**src/rtl/sprite_layer_mixer.sv**
```systemverilog
`default_nettype none
// ============================================================================
// Module      : sprite_layer_mixer
// Description : Final compositing stage between the per-sprite renderers and
//               the VGA pins. Re-aligns each layer's combinational alpha flag
//               with its registered RGB, selects the highest-priority opaque
//               and enabled layer for every pixel (falling back to the
//               background colour), and delays hsync/vsync/blank by the same
//               two-cycle latency as the colour path. Per-layer enables are
//               taken from layer_en_req only on the falling edge of vsync so
//               that a sprite can never be switched on or off mid-frame.
//
//               Optional feature macro: SPRITE_MIXER_FLASH_EN
//                 Defined   - flash_req starts a hit flash lasting
//                             FLASH_FRAMES frames; red is boosted by +6
//                             (saturating at 15) while it is running.
//                 Undefined - flash_req is ignored, red passes unmodified.
//
// Ports       : vga_clk       pixel clock
//               reset_n       asynchronous active-low reset
//               blank         1 = active video (same timing as DrawX/DrawY)
//               hs, vs        active-low syncs, aligned with blank
//               layer_rgb     per-layer {r,g,b}; layer k at [12k+11:12k]
//               layer_a       per-layer alpha, one cycle ahead of layer_rgb
//               layer_en_req  requested layer enables (sampled per frame)
//               bg_rgb        background colour, timed like layer_rgb
//               flash_req     single-cycle hit-flash trigger
//               red/green/blue  VGA colour outputs
//               hs_out, vs_out, blank_out  syncs/blank delayed by 2 cycles
//               top_layer     winning layer index, NUM_LAYERS = background
//               frame_count   falling vsync edges seen since reset
//
// Revision    : 1.0 - initial release
// ============================================================================
module sprite_layer_mixer #(
  parameter int NUM_LAYERS   = 4,
  parameter int FLASH_FRAMES = 8
) (
  input  logic                         vga_clk,
  input  logic                         reset_n,
  input  logic                         blank,
  input  logic                         hs,
  input  logic                         vs,
  input  logic [NUM_LAYERS*12-1:0]     layer_rgb,
  input  logic [NUM_LAYERS-1:0]        layer_a,
  input  logic [NUM_LAYERS-1:0]        layer_en_req,
  input  logic [11:0]                  bg_rgb,
  input  logic                         flash_req,
  output logic [3:0]                   red,
  output logic [3:0]                   green,
  output logic [3:0]                   blue,
  output logic                         hs_out,
  output logic                         vs_out,
  output logic                         blank_out,
  output logic [$clog2(NUM_LAYERS):0]  top_layer,
  output logic [15:0]                  frame_count
);

  localparam int                IDX_W  = $clog2(NUM_LAYERS) + 1;
  localparam logic [IDX_W-1:0]  BG_IDX = IDX_W'(NUM_LAYERS);

  // --------------------------------------------------------------------------
  // Stage 1: alpha alignment and sync/blank tap 1
  // --------------------------------------------------------------------------
  logic [NUM_LAYERS-1:0] a_q;
  logic                  blank_t1;
  logic                  hs_t1;
  // vs_q doubles as the vsync pipeline tap and the edge-detect history.
  logic                  vs_q;

  always_ff @(posedge vga_clk or negedge reset_n) begin
    if (!reset_n) begin
      a_q      <= '0;
      blank_t1 <= 1'b0;
      hs_t1    <= 1'b1;
      vs_q     <= 1'b1;
    end else begin
      a_q      <= layer_a;
      blank_t1 <= blank;
      hs_t1    <= hs;
      vs_q     <= vs;
    end
  end

  // One pulse per high-to-low vsync transition, however long vs stays low.
  logic vs_fall;
  assign vs_fall = vs_q & ~vs;

  // --------------------------------------------------------------------------
  // Frame-boundary state: active enables and frame counter
  // --------------------------------------------------------------------------
  logic [NUM_LAYERS-1:0] en_act;
  logic [15:0]           frame_cnt;

  always_ff @(posedge vga_clk or negedge reset_n) begin
    if (!reset_n) begin
      en_act    <= '0;
      frame_cnt <= 16'd0;
    end else if (vs_fall) begin
      en_act    <= layer_en_req;
      frame_cnt <= frame_cnt + 16'd1;
    end
  end

  assign frame_count = frame_cnt;

  // --------------------------------------------------------------------------
  // Priority select: lowest-index opaque, enabled layer wins.
  // Scanning from the top index down lets lower indices overwrite the result.
  // --------------------------------------------------------------------------
  logic [IDX_W-1:0] win_idx;
  logic [11:0]      win_rgb;

  always_comb begin
    win_idx = BG_IDX;
    win_rgb = bg_rgb;
    for (int k = NUM_LAYERS - 1; k >= 0; k--) begin
      if (a_q[k] && en_act[k]) begin
        win_idx = IDX_W'(k);
        win_rgb = layer_rgb[12*k +: 12];
      end
    end
  end

  // --------------------------------------------------------------------------
  // Hit flash
  // --------------------------------------------------------------------------
  logic [3:0] red_sel;

`ifdef SPRITE_MIXER_FLASH_EN
  logic [3:0] flash_cnt;
  logic [4:0] red_sum;

  // A new request always reloads, including on a frame edge.
  always_ff @(posedge vga_clk or negedge reset_n) begin
    if (!reset_n) begin
      flash_cnt <= 4'd0;
    end else if (flash_req) begin
      flash_cnt <= 4'(FLASH_FRAMES);
    end else if (vs_fall && (flash_cnt != 4'd0)) begin
      flash_cnt <= flash_cnt - 4'd1;
    end
  end

  // Saturating +6 on red only.
  assign red_sum = {1'b0, win_rgb[11:8]} + 5'd6;
  assign red_sel = (flash_cnt == 4'd0) ? win_rgb[11:8]
                 : (red_sum[4] ? 4'hF : red_sum[3:0]);
`else
  logic unused_flash_req;
  assign unused_flash_req = flash_req;
  assign red_sel          = win_rgb[11:8];
`endif

  // --------------------------------------------------------------------------
  // Stage 2: registered VGA outputs
  // --------------------------------------------------------------------------
  always_ff @(posedge vga_clk or negedge reset_n) begin
    if (!reset_n) begin
      red       <= 4'd0;
      green     <= 4'd0;
      blue      <= 4'd0;
      hs_out    <= 1'b1;
      vs_out    <= 1'b1;
      blank_out <= 1'b0;
      top_layer <= BG_IDX;
    end else begin
      hs_out    <= hs_t1;
      vs_out    <= vs_q;
      blank_out <= blank_t1;
      if (blank_t1) begin
        red       <= red_sel;
        green     <= win_rgb[7:4];
        blue      <= win_rgb[3:0];
        top_layer <= win_idx;
      end else begin
        // Colour must be black outside active video for the DAC.
        red       <= 4'd0;
        green     <= 4'd0;
        blue      <= 4'd0;
        top_layer <= BG_IDX;
      end
    end
  end

endmodule
`default_nettype wire
```
**config.mk**
```make
export PLATFORM = ihp-sg13g2
export DESIGN_NAME = sprite_layer_mixer
export DESIGN_NICKNAME = d
export VERILOG_FILES = /design/src/rtl/sprite_layer_mixer.sv
export SDC_FILE = /design/constraint.sdc
export NUM_CORES = 1
export LEC_CHECK = 0
export BUFFER_PORTS_ARGS = -buffer_cell sg13g2_buf_2
export CORE_UTILIZATION = 29
export CTS_BUF_LIST = sg13g2_buf_4
export CTS_CLUSTER_SIZE = 5
export DETAILED_ROUTE_END_ITERATION = 8
export GPL_TIMING_DRIVEN = 0
export PLACE_DENSITY_LB_ADDON = 0.12
export REMOVE_ABC_BUFFERS = 1
export SYNTH_ARGS = -nofsm -noshare
export SYNTH_HDL_FRONTEND = slang
export SYNTH_SLANG_ARGS = --single-unit
```
**constraint.sdc**
```tcl
create_clock -name vga_clk -period 1.33 [get_ports vga_clk]
set_input_delay 0.266 -clock vga_clk [delete_from_list [all_inputs] [get_ports vga_clk]]
set_output_delay 0.266 -clock vga_clk [all_outputs]
set_load 0.01 [all_outputs]
```
# --- Yosys cells after proc, flatten, opt, wreduce, memory -nomap -nowiden ---
# Index checks and enable logic that the tools add are counted.
totals:
  out_inout_bits: 34
  wordCells: 32
  input_bits: 74
  ff_bits: 45
classes:
  n_reduce_logical: 4
  bitwise: 2
  mux: 12
  n_addsub: 1
ops:
  columns: ["operator", "n"]
  rows:
  - ["$mux W12", 4]
  - ["$add A16 B1 Y16 const B", 1]
  - ["$mux W3", 5]
  - ["$mux W4", 3]
  - ["$logic_and A1 B1 Y1", 4]
  - ["$and A1 B1 Y1", 1]
  - ["$not A1 Y1", 1]

# --- Logic depth before layout (Yosys ltp) ---
# Gate-level depths: netlist of the first run.
depth:
  depth_word: 6
  ltp_mapped: 6
  depth_no_buf: 4

# --- Worst setup path before layout of the first run ---
# Ideal clock, no wire load.
synth_timing:
  kind: "input to register"
  from: "input port vs"
  to: "register frame_cnt[12], in the netlist frame_count[12]"
  cell_stages: 4
  slack_ns: 0.297
  n_path_buf: 0
  setup_ns: 0.123
  arrival_time_ns: 0.909
  required_time_ns: 1.207
  path_cell_list: "or2_1 nor4_2 nand4_1 xnor2_1"
synth_via:
  elab_chain_cells: 2
synth_rtl:
  columns: ["item", "line", "source"]
  rows:
  - ["start, declared", "43", "input logic vs,"]
  - ["$not A1 Y1", "87", "assign vs_fall = vs_q & ~vs;"]
  - ["$and A1 B1 Y1", "87", null]
  - ["end signal, assigned", "101", "frame_cnt <= frame_cnt + 16'd1;"]
  - ["end, declared", "93", "logic [15:0] frame_cnt;"]
# Every way passes these cells.
# A chain may end at the register's enable or synchronous reset.

==> results.toml, run 1 <==
[power]
ir_worst_vdd_uv = 6570
p_int_mw = 2.56
swShare = 0.199
power_mw = 3.20
p_per_area_nw_per_um2 = 655
clock_power_share = 0.177
seqPwrFrac = 0.666
power.switching_mw = 0.637
power_frac_comb = 0.157
p_leak_nw = 485

[critical_path]
crit_arrival_ns = 1.24
criticalPathCategory = "primary input to asynchronous set/reset pin"
cp_max_fo = 8
critPathLaunchType = "primary input"
setup.worst_path.end_class = "asynchronous set/reset pin"
required_ns = 1.37
critPathLaunch = "reset_n"
r2r-start = "frame_count[0]$_DFFE_PN0P_"

[finish]
stdcell_count = 319
most-common-layout-cells = "buf_2 (106), dfrbpq_1 (45), o21ai_1 (37), nand2_1 (24), buf_1 (20)"
nets = 392
drive_above_1_share = 0.367
fillers = 802
final_common_cell = "buf_2"
design_area_sq_um = 4890
num_antenna_cells = 0
syn2layout_area_growth_pct = 32.6
regArea_sq_um = 2200
multi_input_area_sq_um = 1400

[synth]
syn_avg_cell_area_sq_um = 19.6
syn-cell-area_sq_um = 3690
ys.flop_type = "dfrbpq_1"
ys_seq_area_frac = 0.598
syn-instance-count = 188
ys_warn_count = 1
synth_cell_types = 22
ys_ff_latch = 45

[floorplanning]
core_sq_um = 12300
dieArea_sq_um = 21800
initial_core_util = 0.300
nWellTaps = 0
die_y_um = 148
row_count = 29
io_pins = 108
fp.dieW_um = 148

[worst_hold_path]
min_from = "layer_a[0]"
hold_class = "primary input to register"

[drt]
wl_metal3_um = 4010
drt_iter0_markers = 43
routed_wl_um = 9430
metal2_length_um = 5410
ant_nets = 0
drc = 0
drt_first_pass_iters = 4
routedWlPerCell_um = 29.6
via_count = 1671
via_per_inst = 5.24
wl_metal4_um = 10

[global_route]
grt_pass1_vias = 1859
antenna_found_initial = 0
overflow = 0
grt_max_degree = 9
grtUsageTotal = 0.0597
grt_first_pass_wirelength_um = 13800

[cts]
cts_inserted_buffers = 9
holdBufCountCts = 0
cts-root-buf = "buf_4"
clk-insertion-delay-late_ns = 0.22
cts_setup_buffers = 0
clk_pin_slew_worst_paths_ns = 0.05
cts_resized = 0
h-tree-depth = 3
tritoncts = "built"
clockBufferDepth = 2
cts_sinks = 45

[sta]
tightest_slew_ns = 0.356
finalMaxSlewViolations = 0
timing.fmax_ghz = 0.837
fin_crit_ns = 1.19
drv_fanout = 0
slew_headroom = 0.858
finalCritPeriodShare = 0.898
hold_violations = 0
clock-skew-final_ns = 0.00577
grt_setup_unrepaired = "false"
setup_violations = 0

[place]
dp_hpwl_um = 7730
portBuffers = 106
place_inst = 307
place.gp.congestion = 0.519
placed_cell_area_sq_um = 4740

[status]
outcome = "finished, final reports clean"

[run]
max-cap-violations = 0
Yosys cell counts, types with 2 or more instances:
cell type	number	area [sq um]
mux2_1	16	290
nand3_1	5	45.4
dfrbpq_1	45	2200
nor3_1	2	18.1
nand4_1	5	54.4
xnor2_1	14	203
nand2b_1	13	118
nand2_1	24	174
or2_1	2	18.1
and2_1	3	27.2
inv_1	6	32.7
xor2_1	2	29.0
buf_1	6	43.5
o21ai_1	37	336
sequential cells by signal (all words and copies together), names as in the netlist:
signal and flops:
a_q 4, blank_out 1, blank_t1 1, blue 4, en_act 4, frame_count 16
green 4, hs_out 1, hs_t1 1, red 4, top_layer 3, vs_out 1
vs_q 1
power groups by stage:
| stage | logic [mW] | clock network (mW) | registers, mW |
|---|---|---|---|
| global route | 0.560 | 0.655 | 2.15 |
| CTS | 0.515 | 0.596 | 2.14 |
| detailed placement | 0.517 | 0 | 2.16 |
| global placement | 0.486 | 0 | 2.16 |
| floorplan | 0.198 | 0 | 2.18 |
| finish | 0.503 | 0.567 | 2.13 |
cell families after synthesis:
| kind of cell | synth area share |
|---|---|
| DFF | 0.598 |
| buffers and inverters | 0.0231 |
| muxes | 0.0787 |
| and+or+nand+nor | 0.144 |
| AOI/OAI and AO/OA | 0.0935 |
| xor gates and xnor gates | 0.0630 |
worst paths after layout:
check,endpoint,slack (ns),cells past startpoint
max,frame_count[13]$_DFFE_PN0P_,0.14,5
min,a_q[0]$_DFF_PN0_,0.12,1
max reg2reg,frame_count[15]$_DFFE_PN0P_,0.19,4
min reg2reg,hs_out$_DFF_PN1_,0.20,0
max in group vga_clk,frame_count[15]$_DFFE_PN0P_,0.19,4
min in group asynchronous,top_layer[0]$_DFF_PN0_,0.42,2
worst max-delay path, cell delays in order:
cell and delay [ns]:
buf_2 0.05, buf_1 0.18, buf_1 0.26, buf_1 0.23
buf_1 0.25
area by class of cell:
type,count,share of cell area
Clock buffer,9,0.0267
Clock inverter,3,0.00334
Timing Repair Buffer,126,0.226
Inverter,6,0.00668
Sequential cell,45,0.451
Multi-Input combinational cell,130,0.286
metal layers:
metal   vias up  share of wire  track usage
Metal1      941              -            -
Metal2      728           0.57        0.152
Metal3        2           0.43       0.0939
Metal4        0         0.0011            0
Metal5        -              0            0
stage by stage:
stage | util | TNS, ns | setup slack (ns) | hold WS, ns
floorplan | - | 0 | 0.297 | 0.184
global placement | 0.373 | 0 | 0.109 | 0.185
detailed placement | 0.385 | -1.15 | -0.144 | 0.184
CTS | 0.397 | 0 | 0.0851 | 0.108
global route | 0.397 | 0 | 0.0339 | 0.0910
finish | 0.397 | 0 | 0.135 | 0.123
No activity file was read; power rests on OpenSTA's default activity.
==> inputs of run 2 (changes only) <==
--- a/config.mk
+++ b/config.mk
@@ -11,7 +11,7 @@
 export CTS_CLUSTER_SIZE = 5
 export DETAILED_ROUTE_END_ITERATION = 8
 export GPL_TIMING_DRIVEN = 0
-export PLACE_DENSITY_LB_ADDON = 0.12
+export PLACE_DENSITY = 0.55
 export REMOVE_ABC_BUFFERS = 1
 export SYNTH_ARGS = -nofsm -noshare
 export SYNTH_HDL_FRONTEND = slang
==> constraint.sdc (replaced) <==
create_clock -name vga_clk -period 1.33 [get_ports vga_clk]
set_input_delay 0.133 -clock vga_clk [delete_from_list [all_inputs] [get_ports vga_clk]]
set_output_delay 0.133 -clock vga_clk [all_outputs]
set_load 0.01 [all_outputs]
==> results.toml, run 2 (synthesis results as in run 1) <==
[status]
outcome = "finished, final reports clean"

[cts]
clk_pin_slew_worst_paths_ns = 0.05
cts_inserted_buffers = 9
tritoncts = "built"
cts_setup_buffers = 0
clk-insertion-delay-late_ns = 0.23
cts_sinks = 45
cts-root-buf = "buf_4"
clockBufferDepth = 2
h-tree-depth = 3

[critical_path]
path_cells = "dlygate4sd3_1 > buf_2 > or2_1 > nor4_2 > nand4_1 > xnor2_1"
required_ns = 1.45
criticalPathCategory = "primary input to register"
crit_arrival_ns = 1.38
setup.worst_path.end_class = "register"
cp_max_fo = 6
reg2reg_depth = 4
cp_slowest_cell = "dlygate4sd3_1"
critPathLaunchType = "primary input"
critPathMaxStageDelay_ns = 0.36

[drt]
drt_iter0_markers = 69
drt_first_pass_iters = 4
via_per_inst = 5.33
via_count = 1739
ant_nets = 0
routedWlPerCell_um = 28.3
routed_wl_um = 9210
drc = 0

[power]
p_int_mw = 2.58
power_mw = 3.21
p_leak_nw = 482
swShare = 0.197
seqPwrFrac = 0.665
power.switching_mw = 0.631
p_per_area_nw_per_um2 = 641
power_frac_comb = 0.161
clock_power_share = 0.175
ir_worst_vdd_uv = 7250

[finish]
largest_reg_flops = 16
most-common-layout-cells = "buf_2 (106), dfrbpq_1 (45), o21ai_1 (37), nand2_1 (24), buf_1 (20)"
regArea_sq_um = 2200
post-route-util = 0.406
fillers = 779
syn2layout_area_growth_pct = 35.7
nets = 399
multi_input_area_sq_um = 1400
final_common_cell = "buf_2"
num_antenna_cells = 0
drive_above_1_share = 0.359

[sta]
finalCritPeriodShare = 0.952
finalMaxSlewViolations = 0
drv_fanout = 0
clock-skew-final_ns = 0.00661
timing.fmax_ghz = 0.790
grt_setup_unrepaired = "false"
slew_headroom = 0.866
setup-tns-final_ns = 0
tightest_slew_ns = 0.335
hold_violations = 0
setup_violations = 0
fin_crit_ns = 1.27

[place]
portBuffers = 106
place.gp.congestion = 0.496
dp_hpwl_um = 7540

[global_route]
grt_first_pass_wirelength_um = 13600
grt_max_degree = 9
overflow = 0
antenna_found_initial = 0
grtUsageTotal = 0.0587
grt_pass1_vias = 1847

[floorplanning]
dieArea_sq_um = 21800
nWellTaps = 0
row_count = 29
die_y_um = 148
initial_core_util = 0.300
fp.dieW_um = 148
io_pins = 108
core_sq_um = 12300

[run]
max-cap-violations = 0

[worst_hold_path]
whs_path_depth = 3
hold_class = "primary input to register"
==> run 2: cell count changes in the layout (fill, tap and decap cells not counted), sizes merged <==
| cell | change |
|---|---|
| dlygate4sd3 | +7 |
==> run 2: worst max-delay path: cells and delay by family <==
kind | cells | cell delay (ns)
xor+xnor | 1 | 0.12
simple gates | 3 | 0.69
buf+inv | 2 | 0.45
==> run 2: final timing paths <==
| kind | startpoint | endpoint | slack [ns] |
|---|---|---|---|
| worst max-delay path | vs | frame_count[15]$_DFFE_PN0P_ | 0.06 |
| worst min-delay path | layer_rgb[11] | red[3]$_DFF_PN0_ | 0.05 |
| worst max register to register | frame_count[0]$_DFFE_PN0P_ | frame_count[15]$_DFFE_PN0P_ | 0.12 |
| worst min register to register | hs_t1$_DFF_PN1_ | hs_out$_DFF_PN1_ | 0.20 |
| max in group asynchronous | reset_n | blank_t1$_DFF_PN0_ | 0.28 |
| min in group asynchronous | reset_n | vs_q$_DFF_PN1_ | 0.22 |
==> run 2: timing repair <==
action                    CTS  global route
hold buffers                6             1
resized for setup           0             0
hold endpoints to repair    6             1
==> run 2: final cells by class <==
| cell class | instances | share of cell area |
|---|---|---|
| inverters | 6 | 0.00653 |
| repair buffers | 133 | 0.244 |
| clock buffers | 9 | 0.0261 |
| clock inverters | 3 | 0.00326 |
| flip-flops and latches | 45 | 0.441 |
| multi-input cells | 130 | 0.280 |
==> run 2: power by group through the flow <==
| stage | logic, mW | clock network, mW | registers [mW] |
|---|---|---|---|
| 2_1_floorplan | 0.198 | 0 | 2.18 |
| 3_3_place_gp | 0.484 | 0 | 2.16 |
| 3_5_place_dp | 0.515 | 0 | 2.16 |
| 4_1_cts | 0.528 | 0.582 | 2.13 |
| 5_1_grt | 0.576 | 0.638 | 2.15 |
| 6_report | 0.515 | 0.560 | 2.13 |
==> run 2: metrics by stage <==
| step | hold slack [ns] | std cells | worst slack, ns | cell area (sq um) |
|---|---|---|---|---|
| 3_3_place_gp | 0.187 | 287 | 0.161 | 4600 |
| 3_5_place_dp | 0.184 | 307 | 0.00364 | 4740 |
| 2_1_floorplan | 0.165 | 181 | 0.320 | 3640 |
| 4_1_cts | 0.00991 | 325 | 0.126 | 4990 |
| 6_report | 0.0537 | 326 | 0.0634 | 5000 |
| 5_1_grt | 0.0324 | 326 | 0.0303 | 5000 |
==> run 2: routing by layer <==
| metal | vias up | wire length [um] | GRT usage |
|---|---|---|---|
| Metal5 | - | 0 | 0 |
| Metal1 | 954 | - | - |
| Metal3 | 14 | 3870 | 0.0882 |
| Metal2 | 771 | 5240 | 0.154 |
| Metal4 | 0 | 103 | 0 |
==> inputs of run 3 (changes only) <==
--- a/config.mk
+++ b/config.mk
@@ -11,7 +11,9 @@
 export CTS_CLUSTER_SIZE = 5
 export DETAILED_ROUTE_END_ITERATION = 8
 export GPL_TIMING_DRIVEN = 0
+export MAX_ROUTING_LAYER = Metal4
 export PLACE_DENSITY = 0.55
+export RECOVER_POWER = 25
 export REMOVE_ABC_BUFFERS = 1
 export SYNTH_ARGS = -nofsm -noshare
 export SYNTH_HDL_FRONTEND = slang
==> results.toml, run 3 (synthesis results as in run 1) <==
[status]
outcome = "finished, final reports clean"

[global_route]
overflow = 0
grt_first_pass_wirelength_um = 13700
grt_pass1_vias = 1853
antenna_found_initial = 0
grtUsageTotal = 0.0816
grt_max_degree = 9

[floorplanning]
core_sq_um = 12300
initial_core_util = 0.300
die_y_um = 148
nWellTaps = 0
row_count = 29
dieArea_sq_um = 21800
io_pins = 108
fp.dieW_um = 148

[finish]
multi_input_area_sq_um = 1400
regArea_sq_um = 2200
most-common-layout-cells = "buf_2 (98), dfrbpq_1 (45), o21ai_1 (37), buf_1 (28), nand2_1 (24)"
largest_reg_flops = 16
syn2layout_area_growth_pct = 35.3
nets = 399
num_antenna_cells = 0
final_common_cell = "buf_2"
post-route-util = 0.405
drive_above_1_share = 0.334
fillers = 783
design_area_sq_um = 4990

[drt]
routed_wl_um = 9170
drt_iter0_markers = 74
routedWlPerCell_um = 28.1
drc = 0
ant_nets = 0
via_count = 1722
drt_first_pass_iters = 4
via_per_inst = 5.28

[power]
seqPwrFrac = 0.667
power_frac_comb = 0.159
p_per_area_nw_per_um2 = 641
clock_power_share = 0.174
ir_worst_vdd_uv = 7200
p_leak_nw = 482
power.switching_mw = 0.629
swShare = 0.197
p_int_mw = 2.57

[cts]
clk-insertion-delay-late_ns = 0.23
cts_sinks = 45
cts_setup_buffers = 0
clk_pin_slew_worst_paths_ns = 0.05
h-tree-depth = 3
tritoncts = "built"
cts-root-buf = "buf_4"
clockBufferDepth = 2
cts_inserted_buffers = 9

[critical_path]
setup.worst_path.end_class = "register"
r2r_slack_ns = 0.12
required_ns = 1.45
crit_arrival_ns = 1.39
cp_slowest_cell = "dlygate4sd3_1"
cp_max_fo = 6
critPathMaxStageDelay_ns = 0.36
path_cells = "dlygate4sd3_1 > buf_1 > or2_1 > nor4_2 > nand4_1 > xnor2_1"
criticalPathCategory = "primary input to register"
critPathLaunchType = "primary input"

[sta]
timing.fmax_ghz = 0.786
setup_violations = 0
setup_ws_ns = 0.0578
slew_headroom = 0.864
fin_crit_ns = 1.27
setup-tns-final_ns = 0
tightest_slew_ns = 0.340
finalMaxSlewViolations = 0
hold_violations = 0
holdWs_ns = 0.0541
drv_fanout = 0
finalCritPeriodShare = 0.957
grt_setup_unrepaired = "false"
clock-skew-final_ns = 0.00607

[place]
placed_cell_area_sq_um = 4740
dp_hpwl_um = 7540
dp_slack_ns = 0.00364
place.gp.congestion = 0.613
portBuffers = 106

[worst_hold_path]
hold_class = "primary input to register"

[run]
max-cap-violations = 0
## run 3: cell types whose count changed in the layout (fill, tap and decap cells not counted)
cell | before | now
buf_1 | 20 | 28
buf_2 | 106 | 98
## run 3: power by group through the flow
stage / Combinational (mW) / Sequential (mW) / Clock [mW]
6_report: 0.508 / 2.13 / 0.557
3_3_place_gp: 0.484 / 2.16 / 0
3_5_place_dp: 0.515 / 2.16 / 0
5_1_grt: 0.569 / 2.15 / 0.637
4_1_cts: 0.528 / 2.13 / 0.582
2_1_floorplan: 0.198 / 2.18 / 0
## run 3: timing repair
item,CTS,global route
hold buffers,6,1
resized for setup,0,0
endpoints found under the hold margin,6,1
## run 3: final cells by class
cell class	instances	area share
Sequential cell	45	0.442
Multi-Input combinational cell	130	0.280
Timing Repair Buffer	133	0.242
Clock buffer	9	0.0262
Inverter	6	0.00655
Clock inverter	3	0.00327
## run 3: per-layer routing
layer	GRT usage	vias up	wire, um
Metal1	-	950	-
Metal2	0.155	760	5200
Metal3	0.0880	12	3870
Metal4	0	0	102
Metal5	-	-	0
## run 3: stage by stage
stage / total power, mW / instances
2_1_floorplan: 2.37 / 181
3_3_place_gp: 2.64 / 287
3_5_place_dp: 2.67 / 307
4_1_cts: 3.24 / 325
5_1_grt: 3.36 / 326
6_report: 3.20 / 326
## run 3: path summary, 6_finish.rpt
| kind | from | endpoint | depth (start not counted) |
|---|---|---|---|
| worst min-delay path | layer_rgb[11] | red[3]$_DFF_PN0_ | 3 |
| worst max-delay path | vs | frame_count[15]$_DFFE_PN0P_ | 6 |
| worst max register to register | frame_count[0]$_DFFE_PN0P_ | frame_count[15]$_DFFE_PN0P_ | 4 |
| min in group asynchronous | reset_n | vs_q$_DFF_PN1_ | 2 |
| worst min register to register | hs_t1$_DFF_PN1_ | hs_out$_DFF_PN1_ | 0 |
| max in group asynchronous | reset_n | hs_t1$_DFF_PN1_ | 5 |
## run 3: critical path, delay by kind of cell
family	cells	cell delay, ns
buffers and inverters	2	0.45
xor gates and xnor gates	1	0.12
and+or+nand+nor	3	0.70
